### src/rtl/i2c_arb_pkg.sv
// rtl/i2c_arb_pkg.sv - shared types and constants for the i2c bus arbiter
package i2c_arb_pkg;

  typedef enum logic [1:0] {
    IDLE    = 2'd0,
    XFER    = 2'd1,
    RELEASE = 2'd2
  } arb_state_e;

  // 10 ms of byte watchdog at 32 MHz, and the bus-free gap between owners
  localparam int I2C_TIMEOUT_DEF = 320_000;
  localparam int I2C_GAP_DEF     = 32;

  // SSD1306-style control bytes carried in m_reg_addr
  localparam logic [7:0] OLED_CTRL_CMD = 8'h00;
  localparam logic [7:0] OLED_CTRL_DAT = 8'h40;

endpackage

### src/rtl/i2c_rr_pick.sv
// rtl/i2c_rr_pick.sv - combinational round-robin picker, first valid at or after rr_ptr
module i2c_rr_pick
  import i2c_arb_pkg::*;
#(
  parameter int N_REQ = 2,
  parameter int PTR_W = 1
) (
  input  logic [N_REQ-1:0] req_valid,
  input  logic [PTR_W-1:0] rr_ptr,
  output logic [N_REQ-1:0] win,
  output logic             any
);

  logic [2*N_REQ-1:0] dbl_req;
  logic [2*N_REQ-1:0] dbl_shift;
  logic [N_REQ-1:0]   rot_req;
  logic [N_REQ-1:0]   rot_win;
  logic [2*N_REQ-1:0] dbl_back;

  // Rotate so rr_ptr sits at bit 0, isolate the lowest set bit, rotate back.
  assign dbl_req   = {req_valid, req_valid};
  assign dbl_shift = dbl_req >> rr_ptr;
  assign rot_req   = dbl_shift[N_REQ-1:0];
  assign rot_win   = rot_req & (~rot_req + N_REQ'(1));
  assign dbl_back  = {rot_win, rot_win} << rr_ptr;
  assign win       = dbl_back[2*N_REQ-1:N_REQ];
  assign any       = |req_valid;

endmodule

### src/rtl/i2c_bus_arbiter.sv
// rtl/i2c_bus_arbiter.sv - per-transaction round-robin owner of the i2c_master byte engine
module i2c_bus_arbiter
  import i2c_arb_pkg::*;
#(
  parameter int N_REQ      = 2,
  parameter int TIMEOUT    = I2C_TIMEOUT_DEF,
  parameter int GAP_CYCLES = I2C_GAP_DEF
) (
  input  logic               clk_32M,
  input  logic               rst_n,
  input  logic [N_REQ-1:0]   req_valid,
  input  logic [N_REQ-1:0]   req_last,
  input  logic [8*N_REQ-1:0] req_reg_addr,
  input  logic [8*N_REQ-1:0] req_data,
  output logic [N_REQ-1:0]   req_ack,
  output logic [N_REQ-1:0]   req_err,
  output logic [N_REQ-1:0]   grant,
  output logic               m_enable,
  output logic [7:0]         m_reg_addr,
  output logic [7:0]         m_data_in,
  input  logic               m_done
);

  localparam int PTR_W = (N_REQ > 1) ? $clog2(N_REQ) : 1;
  localparam int WD_W  = $clog2(TIMEOUT + 1);
  localparam int GAP_W = $clog2(GAP_CYCLES + 1);

  localparam logic [WD_W-1:0]  WD_LAST  = WD_W'(TIMEOUT - 1);
  localparam logic [GAP_W-1:0] GAP_LAST = GAP_W'(GAP_CYCLES - 1);
  localparam logic [PTR_W-1:0] PTR_MAX  = PTR_W'(N_REQ - 1);

  arb_state_e       state;
  logic [PTR_W-1:0] rr_ptr;
  logic [PTR_W-1:0] owner_q;
  logic             last_q;
  logic [WD_W-1:0]  wdog;
  logic [GAP_W-1:0] gap_cnt;

  logic [N_REQ-1:0] pick_win;
  logic             pick_any;
  logic [PTR_W-1:0] win_idx;
  logic [PTR_W-1:0] sel_idx;
  logic [PTR_W-1:0] next_ptr;
  logic [7:0]       addr_arr [N_REQ];
  logic [7:0]       data_arr [N_REQ];
  logic             sel_valid;
  logic             sel_last;
  logic [7:0]       sel_addr;
  logic [7:0]       sel_data;

  i2c_rr_pick #(
    .N_REQ (N_REQ),
    .PTR_W (PTR_W)
  ) u_pick (
    .req_valid (req_valid),
    .rr_ptr    (rr_ptr),
    .win       (pick_win),
    .any       (pick_any)
  );

  for (genvar g = 0; g < N_REQ; g++) begin : g_slice
    assign addr_arr[g] = req_reg_addr[8*g +: 8];
    assign data_arr[g] = req_data[8*g +: 8];
  end

  always_comb begin
    win_idx = '0;
    for (int i = 0; i < N_REQ; i++) begin
      if (pick_win[i]) win_idx = PTR_W'(i);
    end
  end

  // In IDLE the candidate is the picker's winner; afterwards only the owner is ever looked at.
  assign sel_idx   = (state == IDLE) ? win_idx : owner_q;
  assign sel_valid = req_valid[sel_idx];
  assign sel_last  = req_last[sel_idx];
  assign sel_addr  = addr_arr[sel_idx];
  assign sel_data  = data_arr[sel_idx];
  assign next_ptr  = (owner_q == PTR_MAX) ? '0 : owner_q + PTR_W'(1);

  always_ff @(posedge clk_32M or negedge rst_n) begin
    if (!rst_n) begin
      state      <= IDLE;
      grant      <= '0;
      m_enable   <= 1'b0;
      m_reg_addr <= 8'h00;
      m_data_in  <= 8'h00;
      req_ack    <= '0;
      req_err    <= '0;
      rr_ptr     <= '0;
      owner_q    <= '0;
      last_q     <= 1'b0;
      wdog       <= '0;
      gap_cnt    <= '0;
    end else begin
      req_ack <= '0;
      req_err <= '0;
      case (state)
        IDLE: begin
          gap_cnt <= '0;
          if (pick_any) begin
            grant      <= pick_win;
            owner_q    <= win_idx;
            m_reg_addr <= sel_addr;
            m_data_in  <= sel_data;
            last_q     <= sel_last;
            m_enable   <= 1'b1;
            req_ack    <= pick_win;
            wdog       <= '0;
            state      <= XFER;
          end
        end
        XFER: begin
          // A completing byte beats a watchdog expiry in the same cycle.
          if (m_done) begin
            if (!last_q && sel_valid) begin
              m_data_in <= sel_data;
              last_q    <= sel_last;
              req_ack   <= grant;
              wdog      <= '0;
            end else begin
              if (!last_q) req_err <= grant;
              m_enable <= 1'b0;
              grant    <= '0;
              rr_ptr   <= next_ptr;
              gap_cnt  <= '0;
              state    <= RELEASE;
            end
          end else if (wdog == WD_LAST) begin
            req_err  <= grant;
            m_enable <= 1'b0;
            grant    <= '0;
            rr_ptr   <= next_ptr;
            gap_cnt  <= '0;
            state    <= RELEASE;
          end else begin
            wdog <= wdog + WD_W'(1);
          end
        end
        RELEASE: begin
          if (gap_cnt == GAP_LAST) state <= IDLE;
          else gap_cnt <= gap_cnt + GAP_W'(1);
        end
        default: state <= IDLE;
      endcase
    end
  end

endmodule

### config.mk
export PLATFORM = asap7
export DESIGN_NAME = i2c_bus_arbiter
export DESIGN_NICKNAME = d
export VERILOG_FILES = /design/src/rtl/i2c_arb_pkg.sv /design/src/rtl/i2c_rr_pick.sv /design/src/rtl/i2c_bus_arbiter.sv
export SDC_FILE = /design/constraint.sdc
export NUM_CORES = 1
export LEC_CHECK = 0
export BUFFER_PORTS_ARGS = -buffer_cell BUFx2_ASAP7_75t_R
export CORE_ASPECT_RATIO = 2
export CORE_MARGIN = 1
export CORE_UTILIZATION = 57
export CORNER = TC
export CTS_CLUSTER_DIAMETER = 10
export CTS_CLUSTER_SIZE = 14
export DETAILED_ROUTE_END_ITERATION = 6
export MAX_ROUTING_LAYER = M5
export PLACE_DENSITY_LB_ADDON = 0.08
export REMOVE_ABC_BUFFERS = 1
export SYNTH_ARGS = -nofsm -noshare
export SYNTH_HDL_FRONTEND = slang
export SYNTH_SLANG_ARGS = --single-unit
### constraint.sdc
# times in ps, capacitances in fF
create_clock -name clk_32M -period 400 [get_ports clk_32M]
set_input_delay 40 -clock clk_32M [delete_from_list [all_inputs] [get_ports clk_32M]]
set_output_delay 40 -clock clk_32M [all_outputs]
set_load 5 [all_outputs]
# Word-level counts from Yosys, hierarchy flattened

Index checks and enable logic that the tools add are counted.

Add/subtract/negate cells: 4
Equal/unequal tests: 14
Reduce and logical (&&, ||, !) cells: 15
Multiplexer cells: 58
Shifts and indexed selects: 2
Magnitude comparators: 2
Bitwise operators: 3

Operator list:

| operator              | number |
|---|---|
| $mux 19               | 4 |
| $mux 8                | 9 |
| $pmux 19 s2           | 1 |
| $mux 2                | 16 |
| $mux 6                | 4 |
| $reduce_and 4->1      | 5 |
| $add 19x1->19 const B | 1 |
| $eq 19x19->1 const B  | 1 |
| $pmux 6 s3            | 1 |
| $mux 1                | 17 |
| $pmux 8 s2            | 1 |
| $ne 2x2->1 const B    | 6 |
| $ne 3x3->1 const B    | 4 |
| $pmux 2 s2            | 2 |
| $add 6x1->6 const B   | 1 |
| $eq 6x5->1 const B    | 1 |
| $pmux 2 s3            | 1 |
| $reduce_and 3->1      | 2 |
| $pmux 1 s2            | 2 |
| $reduce_bool 2->1     | 2 |
| $shl 4x1->4           | 1 |
| $shr 4x1->2           | 1 |
| $reduce_bool 3->1     | 1 |
| $add 2x1->2 const B   | 1 |
| 13 further kinds      | 13 |

Logic and storage cells: 110
Register bits after elaboration: 53
Input port bits: 39
Output and inout bits: 23

# Depth between registers and ports, before layout

Gate-level depths: netlist of run 1.

Depth in word-level cells: 14
Gate-level depth with buffers: 10
Gate-level depth less buffers: 7

# Hierarchy

A second synthesis of run 1 with hierarchy kept.

Cells, all modules: 323
Area, all modules: 43.784 um2

By module, submodules not included:

| module          | sequential area each (um2) | cells each | times used | area each (um2) |
|---|---|---|---|---|
| i2c_bus_arbiter | 20.091                     | 319        | 1          | 43.390 |
| i2c_rr_pick     | 0.000                      | 4          | 1          | 0.394 |

# Worst setup path before layout of run 1

No wires, ideal clock.

Kind: reg2reg
Start: reg wdog[0]
End: reg wdog[17]
Slack: 66.3 ps
Buffers on the path: 0
Arrival time: 314.8 ps
Library setup time: 18.9 ps
Cell stages (with the launch flop): 7
Cell sequence: DFFASRHQNx1 OR5x2 OR4x1 OR5x1 OR3x1 NAND2x1 OA21x2

Longest elaborated chain between the ends: 4
Elaborated cells on any way between the ends: 7
Classes of those cells: add/sub (1); eq/ne (2); mux (3); reduce/logical (1)

RTL lines:

| element                | line                   | RTL |
|---|---|---|
| from (decl)            | i2c_bus_arbiter.sv:36  | `logic [WD_W-1:0] wdog;` |
| from (signal assigned) | i2c_bus_arbiter.sv:137 | `wdog <= wdog + WD_W'(1);` |
| $add 19x1->19          | i2c_bus_arbiter.sv:137 |  |
| $mux 19                | i2c_bus_arbiter.sv:129 | `end else if (wdog == WD_LAST) begin` |
| $mux 19                | i2c_bus_arbiter.sv:115 | `if (m_done) begin` |
| $pmux 19 s2            | i2c_bus_arbiter.sv:98  | `case (state)` |

Several ways; a longest one is shown, not always the timed one. The select of a mux whose other input is x is not followed.
A chain may end at the register's enable or synchronous reset.

# Worst setup path after layout of run 1

Start: reg wdog[3]
End: reg wdog[2]

Longest elaborated chain between the ends: 3

RTL lines:

| element                           | line |
|---|---|
| $eq 19x19->1                      | i2c_bus_arbiter.sv:129 |
| $ne 3x3->1 (no source line)       | -- |
| $reduce_and 4->1 (no source line) | -- |

No other way between the ends.

==> run metrics, run 1 <==
status=finished clean; most common cell after layout, fill and taps aside=BUFx2; num ports=62; min Tclk post-route=354 ps; Register Area=20.1 µm²; CTS sink count=53; Final setup viols=0; CTS hold repair buffers=0; CP max FO=13; ys async rst share=1.00; most frequent cells in the layout=BUFx2, INVx1, DFFASRHQNx1, TIEHIx1, NAND2x1; pin count of the biggest net entering global routing=54; routed len/inst=1.54 µm; Critical Path End Type=register; worst-margin pin slew=226 ps; CTS buffer count=5; pwr dens=13000 nW/µm²; predominant post-synthesis flop cell=DFFASRHQNx1; Initial DRC Count=42; synthesized flop and latch total=53; core region area=74.8 µm²; ratio of cells with drive above 1 in the final layout=0.315; gr usage total=0.114; H-tree Lvls=2; Rows=45; min-delay worst type=input pin to register; Post-DP HPWL=638 µm; final worst-path cycle share=0.884; setup TNS=0 ps; M2 WL=236 µm; Multi-input gate area=20.0 µm²; M3 Wirelength=457 µm; maxcap violations=0; clk slew on worst S/H paths=28 ps; mapped cell area=44.0 µm²; Die ar.=118 µm²; CTS tree=done; Ys Warns=1; Synth-to-Final Area Change=21.5%; Final ANT Viol Nets=0; vias in the first global route=3086; Via density=5.98; pre-CTS setup slack=46.9 ps; Max IR drop VDD=4.02 mV; Clock Skew=3.76 ps; GPL Wtd Cong=0.596; unrepaired setup endpoints after global routing=no; ANT cells=0; Clock Path Buffers=2; Clock Latency Late Sink=59 ps; WL final=797 µm; Pre-antenna DRT Iters=3; WP data required=443 ps; post-cts resize count=0; worst path arrival time=396 ps; Synth Instances=313; Port Buffers=61; Avg Inst Size Synth=0.141 µm²; post-route DRC violation count=0; maximum clock frequency=2.83 GHz; Initial Util=0.588; die width=8.21 µm; first-pass GRT wire length=1.33 mm; final net count=466; hold violation total from the final report=0; routed wl M4=55 µm; leakage power=35.0 nW; via count=3100; Fill cells=440; critical path class=register to register; post-CTS setup buffers=0; synth unique cells=33; sequential share of the synthesized area=0.457; Slew headroom=0.292; CP startpoint kind=register; total grt overflow=0; root buf cell=BUFx4; Hold WS=9.39 ps; post-route setup slack=46.4 ps; Die Height=14.4 µm; Max Slew Vio Count=0
cells by family (layout without fill, tap and decap cells):
family	Yosys count	count (layout)	share of synthesized area
AO/OA/AOI/OAI	93	93	0.236
XOR/XNOR	7	7	0.0255
buffers and inverters	71	134	0.0878
flip-flops	53	53	0.457
other	1	53	0.000994
AND/OR/NAND/NOR	88	88	0.194
area by class of cell:
type	instances	share of cell area
flip-flops and latches	53	0.376
multi-input cells	188	0.374
repair buffers	66	0.0924
inverters	60	0.0499
well taps	90	0.0491
tie cells	53	0.0433
clock buffers	7	0.0142
clock inverters	1	0.00136
power breakdown:
group          internal, mW  switching [mW]
clock network        0.0346          0.0477
registers             0.195          0.0447
logic                 0.145           0.229
total                 0.376           0.322
cells in the mapped netlist (all sizes together) (9+ instances only):
master | number | area share
NOR2 | 13 | 0.027
AO21 | 21 | 0.042
INV | 60 | 0.061
OA211 | 20 | 0.053
AOI21 | 19 | 0.050
NAND2 | 23 | 0.047
OR3 | 13 | 0.026
DFFASRHQN | 53 | 0.46
BUF | 11 | 0.027
OA21 | 11 | 0.026
AND3 | 9 | 0.018
OAI21 | 12 | 0.032
worst max-delay path: stages, from the launching register on:
cell         delay [ps]
DFFASRHQNx1          77
OR5x2                75
NOR3x2               20
AND5x2               49
OA21x2               42
INVx4                26
OA21x2               30
OAI22x1              13
stage by stage:
stage	instances	util	cell area, µm²	power [mW]
floorplan	354	-	45.1	0.537
global placement	510	0.704	52.6	0.615
detailed placement	510	0.704	52.6	0.620
CTS	518	0.715	53.5	0.700
global route	518	0.715	53.5	0.724
finish	518	0.715	53.5	0.697
state kept, by name, summed over array words and instances (netlist names):
register,count
last_q,1
gap_cnt,6
rr_ptr,1
owner_q,1
state,2
m_reg_addr,8
m_data_in,8
req_ack,2
req_err,2
m_enable,1
wdog,19
grant,2
path summary, 6_finish.rpt:
check	startpoint	cells after the start	end	slack [ps]
max in group asynchronous	rst_n	1	m_enable$_DFFE_PN0P_	333
worst max-delay path	wdog[3]$_DFFE_PN0P_	7	wdog[2]$_DFFE_PN0P_	46
worst max register to register	wdog[3]$_DFFE_PN0P_	7	wdog[2]$_DFFE_PN0P_	46
min in group asynchronous	rst_n	1	wdog[13]$_DFFE_PN0P_	23
worst min register to register	m_data_in[1]$_DFFE_PN0P_	1	m_data_in[1]$_DFFE_PN0P_	57
worst min-delay path	req_valid[1]	3	owner_q$_DFFE_PN0P_	9
layer usage:
metal  GRT usage  share of wire
M7             -              0
M2         0.153           0.30
M3         0.204           0.57
M4        0.0217          0.069
M6             -              0
M5        0.0418          0.059
Note: power is estimated with default switching activity, not from simulation.
==> inputs of run 2 (changes only) <==
Settings changed: GPL_TIMING_DRIVEN set to 0.
==> run 2 against run 1 <==
  * Flip-flop and latch count unchanged
  * Clock skew increased by 0.62 ps
  * Power increased by 1.0%
  * Global-route usage decreased by 0.41 points
  * Register-to-register slack got worse by 22 ps
  * Combinational power decreased by 2%
  * Setup slack got worse by 22 ps
  * Die area unchanged
  * Largest cell class unchanged
==> run metrics, run 2 (synthesized netlist as in run 1, its figures left out) <==
pre-CTS setup slack=-6.50 ps; Clock Path Buffers=2; Final Instance Area=53.3 µm²; Rows=45; worst path arrival time=414 ps; hold violation total from the final report=0; vias in the first global route=2928; Port Buffers=61; Die Height=14.4 µm; flop2flop setup slack=24 ps; first-pass GRT wire length=1.28 mm; ratio of cells with drive above 1 in the final layout=0.311; num ports=62; Clock Skew=4.37 ps; CTS tree=done; maxcap violations=0; min-delay worst type=input pin to register; CTS sink count=53; worst reg-to-reg path cell count=6; H-tree Lvls=2; post-route setup slack=24.2 ps; CP max FO=17; Pre-antenna DRT Iters=3; most frequent cells in the layout=BUFx2, INVx1, DFFASRHQNx1, TIEHIx1, NAND2x1; final net count=462; M2 WL=249 µm; final worst-path cycle share=0.940; Initial Util=0.588; Clock Latency Late Sink=60 ps; Slew headroom=0.288; Synth-to-Final Area Change=21.1%; GPL Wtd Cong=0.572; Worst Hold Path EP=owner_q$_DFFE_PN0P_; Critical Path End Type=register; Initial DRC Count=69; post-route DRC violation count=0; clk slew on worst S/H paths=28 ps; most common cell after layout, fill and taps aside=BUFx2; Post-DP Area=52.2 µm²; Max Slew Vio Count=0; HP Start=req_valid[1]; maximum clock frequency=2.66 GHz; core region area=74.8 µm²; pin count of the biggest net entering global routing=54; CTS buffer count=5; WP data required=438 ps; Via density=5.97; min Tclk post-route=376 ps; via count=3071; Largest regs=wdog (19), m_data_in (8), m_reg_addr (8); Final ANT Viol Nets=0; ANT cells=0; Final setup viols=0; Post-DP HPWL=605 µm; Top reg by flops=wdog; Fill cells=419; hold depth=3; unrepaired setup endpoints after global routing=no; WL final=771 µm; root buf cell=BUFx4; die width=8.21 µm; critical path class=register to register; flip-flop count of the largest register after layout=19; gr usage total=0.110; status=finished clean; worst-margin pin slew=228 ps; final core utilization=0.713; setup TNS=0 ps; Max IR drop VDD=3.52 mV; leakage power=34.6 nW; pwr dens=13200 nW/µm²; total grt overflow=0; CP startpoint kind=register; worst reg2reg path endpoint=wdog[2]$_DFFE_PN0P_; Hold WS=7.75 ps; M3 Wirelength=442 µm; routed wl M4=42 µm; Die ar.=118 µm²; reg2reg start=state[1]$_DFFE_PN0P_; routed len/inst=1.50 µm
## run 2: area by class of cell
cell class,count,area [µm²],share of cell area
Multi-Input combinational cell,188,20.1,0.376
Inverter,60,2.67,0.0501
Clock inverter,1,0.0875,0.00164
Sequential cell,53,20.1,0.377
Clock buffer,7,0.919,0.0172
Tie cell,53,2.32,0.0435
Timing Repair Buffer,62,4.53,0.0851
Tap cell,90,2.62,0.0492
## run 2: critical path: stages, from the launching register on
cell         delay (ps)
DFFASRHQNx1          80
INVx1                35
OR3x1                97
OA21x2               63
INVx4                27
OA21x2               31
OAI22x1              14
## run 2: where the power goes
group | internal [mW] | leakage, nW | switching [mW]
Clock | 0.0449 | 1.31 | 0.0497
Combinational | 0.141 | 24.8 | 0.226
Sequential | 0.195 | 8.58 | 0.0470
## run 2: metal layers
metal | share of wire | global-route usage | up-vias
M1 | - | - | 1215
M2 | 0.32 | 0.152 | 1672
M3 | 0.57 | 0.199 | 148
M4 | 0.054 | 0.0172 | 36
M5 | 0.047 | 0.0354 | 0
M6 | 0 | - | 0
M7 | 0 | - | -
## run 2: how the worst max path moves through the flow
stage | from | to | slack, ps
2_1_floorplan | state[0]$_DFFE_PN0P_ | m_reg_addr[0]$_DFFE_PN0P_ | 27
3_3_place_gp | state[0]$_DFFE_PN0P_ | m_data_in[1]$_DFFE_PN0P_ | -4
3_5_place_dp | state[0]$_DFFE_PN0P_ | m_data_in[6]$_DFFE_PN0P_ | -6
4_1_cts | state[0]$_DFFE_PN0P_ | wdog[2]$_DFFE_PN0P_ | 7
5_1_grt | state[1]$_DFFE_PN0P_ | wdog[2]$_DFFE_PN0P_ | 13
6_report | state[1]$_DFFE_PN0P_ | wdog[2]$_DFFE_PN0P_ | 24
## run 2: per-stage QoR
stage                     power, mW  cells
after floorplan               0.537    354
after global placement        0.609    505
after detailed placement      0.614    505
after CTS                     0.706    513
after global routing          0.731    514
final                         0.704    514
## run 2: what timing repair did
item,CTS,global route
endpoints found under the hold margin,0,0
resized for setup,1,0
pin swaps,0,1
setup buffers,0,1
setup endpoints to repair,17,3
hold buffers,0,0
==> inputs of run 3 (changes only) <==
Settings changed: CORE_UTILIZATION 57 to 55.
==> run 3 against run 2 <==
  * Register-to-register slack improved by 4 ps
  * Worst hold slack improved by 2.3 ps
  * Power fell by 2.4%
  * Setup slack improved by 4.3 ps
  * Sequential share of layout area rose by 0.17 points
  * Largest cell class unchanged
==> run metrics, run 3 (synthesized netlist as in run 1, its figures left out) <==
ANT cells=0; Critical Path End Type=register; post-route DRC violation count=0; leakage power=34.2 nW; Max IR drop VDD=3.79 mV; pin count of the biggest net entering global routing=54; worst-margin pin slew=228 ps; CP delay by family, top=compound AO/OA/AOI/OAI gates; Hold WS=10.0 ps; routed len/inst=1.50 µm; die width=8.32 µm; hold violation total from the final report=0; Synth-to-Final Area Change=20.6%; root buf cell=BUFx4; min-delay worst type=input pin to register; flip-flop count of the largest register after layout=19; first-pass GRT wire length=1.31 mm; Die Height=14.6 µm; min Tclk post-route=372 ps; Non-Filler Instances=514; WP data required=437 ps; CTS hold repair buffers=0; Clock Latency Late Sink=58 ps; Initial DRC Count=76; Max Slew Vio Count=0; CP max FO=17; worst path arrival time=409 ps; Top cell by count, worst path=OA21x2; slowest CP cell=OR3x1; WL final=770 µm; Clock Skew=3.89 ps; Gate power share=0.534; Final setup viols=0; clk slew on worst S/H paths=27 ps; most common cell after layout, fill and taps aside=BUFx2; switch share=0.462; Internal=0.370 mW; via count=3095; vias in the first global route=3131; Clock Path Buffers=2; Top reg by flops=wdog; post-route setup slack=28.4 ps; core region area=77.8 µm²; maximum clock frequency=2.69 GHz; most frequent cells in the layout=BUFx2, INVx1, DFFASRHQNx1, TIEHIx1, NAND2x1; total grt overflow=0; CTS sink count=53; Initial Util=0.566; final core utilization=0.682; Reg power frac=0.352; CP startpoint kind=register; Largest regs=wdog (19), m_data_in (8), m_reg_addr (8); placed cells=507; Post-DP HPWL=608 µm; Port Buffers=61; Pre-antenna DRT Iters=3; maxcap violations=0; CTS buffer count=5; Rows=46; Clk pwr share=0.115; slowest cell delay on critical path=95 ps; num ports=62; critical path class=register to register; status=finished clean; final worst-path cycle share=0.929; pwr dens=13000 nW/µm²; Slew headroom=0.287; pre-CTS setup slack=-8.28 ps; Die ar.=122 µm²; WP buf/inv=2; worst-path cell chain=INVx1 -> OR3x1 -> OA21x2 -> INVx4 -> OA21x2 -> OAI22x1; Post-DP Area=52.2 µm²; final net count=462; Via density=6.02; GPL Wtd Cong=0.556; gr usage total=0.108; Final Instance Area=53.1 µm²; CTS tree=done; sw power=0.318 mW; Final ANT Viol Nets=0; ratio of cells with drive above 1 in the final layout=0.308; unrepaired setup endpoints after global routing=no; H-tree Lvls=2
-- run 3: cell types whose count changed in the layout (fill, tap and decap cells not counted), sizes merged --
cell and delta:
BUF -1, INV -1
-- run 3: routing by layer --
metal / GRT usage / share of wire / wire, µm
M7: - / 0 / 0
M2: 0.159 / 0.33 / 257
M6: - / 0 / 0
M4: 0.0166 / 0.047 / 36
M5: 0.0366 / 0.053 / 41
M3: 0.189 / 0.56 / 434
-- run 3: power groups by stage --
stage	Sequential [mW]	Combinational [mW]	Clock, mW
after CTS	0.242	0.366	0.0805
after global routing	0.245	0.385	0.0851
after detailed placement	0.246	0.368	0
final	0.242	0.367	0.0789
after floorplan	0.240	0.297	0
after global placement	0.246	0.364	0
-- run 3: timing repair --
| item | CTS | global route |
|---|---|---|
| setup buffers | 0 | 1 |
| endpoints found under the setup margin | 17 | 1 |
| pin swaps | 0 | 1 |
| resized for setup | 1 | 0 |
| endpoints found under the hold margin | 0 | 0 |
-- run 3: final cells by class --
cell class | instances | area (µm²)
sequential | 53 | 20.1
tie | 53 | 2.32
inverter | 60 | 2.67
multi-input combinational | 188 | 20.1
tap | 92 | 2.68
fill | 447 | 24.7
timing repair buffer | 62 | 4.53
clock buffer | 6 | 0.714
-- run 3: worst paths after layout --
| kind | cells past startpoint | to | slack, ps | start |
|---|---|---|---|---|
| worst max-delay path | 6 | wdog[2]$_DFFE_PN0P_ | 28 | state[1]$_DFFE_PN0P_ |
| worst min-delay path | 3 | owner_q$_DFFE_PN0P_ | 10 | req_valid[1] |
| worst max register to register | 6 | wdog[2]$_DFFE_PN0P_ | 28 | state[1]$_DFFE_PN0P_ |
| worst min register to register | 1 | req_err[1]$_DFF_PN0_ | 52 | grant[1]$_DFFE_PN0P_ |
| max in group asynchronous | 1 | gap_cnt[5]$_DFFE_PN0P_ | 331 | rst_n |
| min in group asynchronous | 1 | req_err[0]$_DFF_PN0_ | 24 | rst_n |
-- run 3: worst register-to-register path, stage delays in order, from the launching register on --
cell and delay [ps]:
DFFASRHQNx1 79, INVx1 35, OR3x1 96, OA21x2 63
INVx4 28, OA21x2 35, OAI22x1 15
-- run 3: per-stage QoR --
step	TNS [ps]	total power [mW]
final	0	0.688
after detailed placement	-75.2	0.613
after floorplan	0	0.537
after CTS	0	0.689
after global placement	-39.4	0.610
after global routing	0	0.716
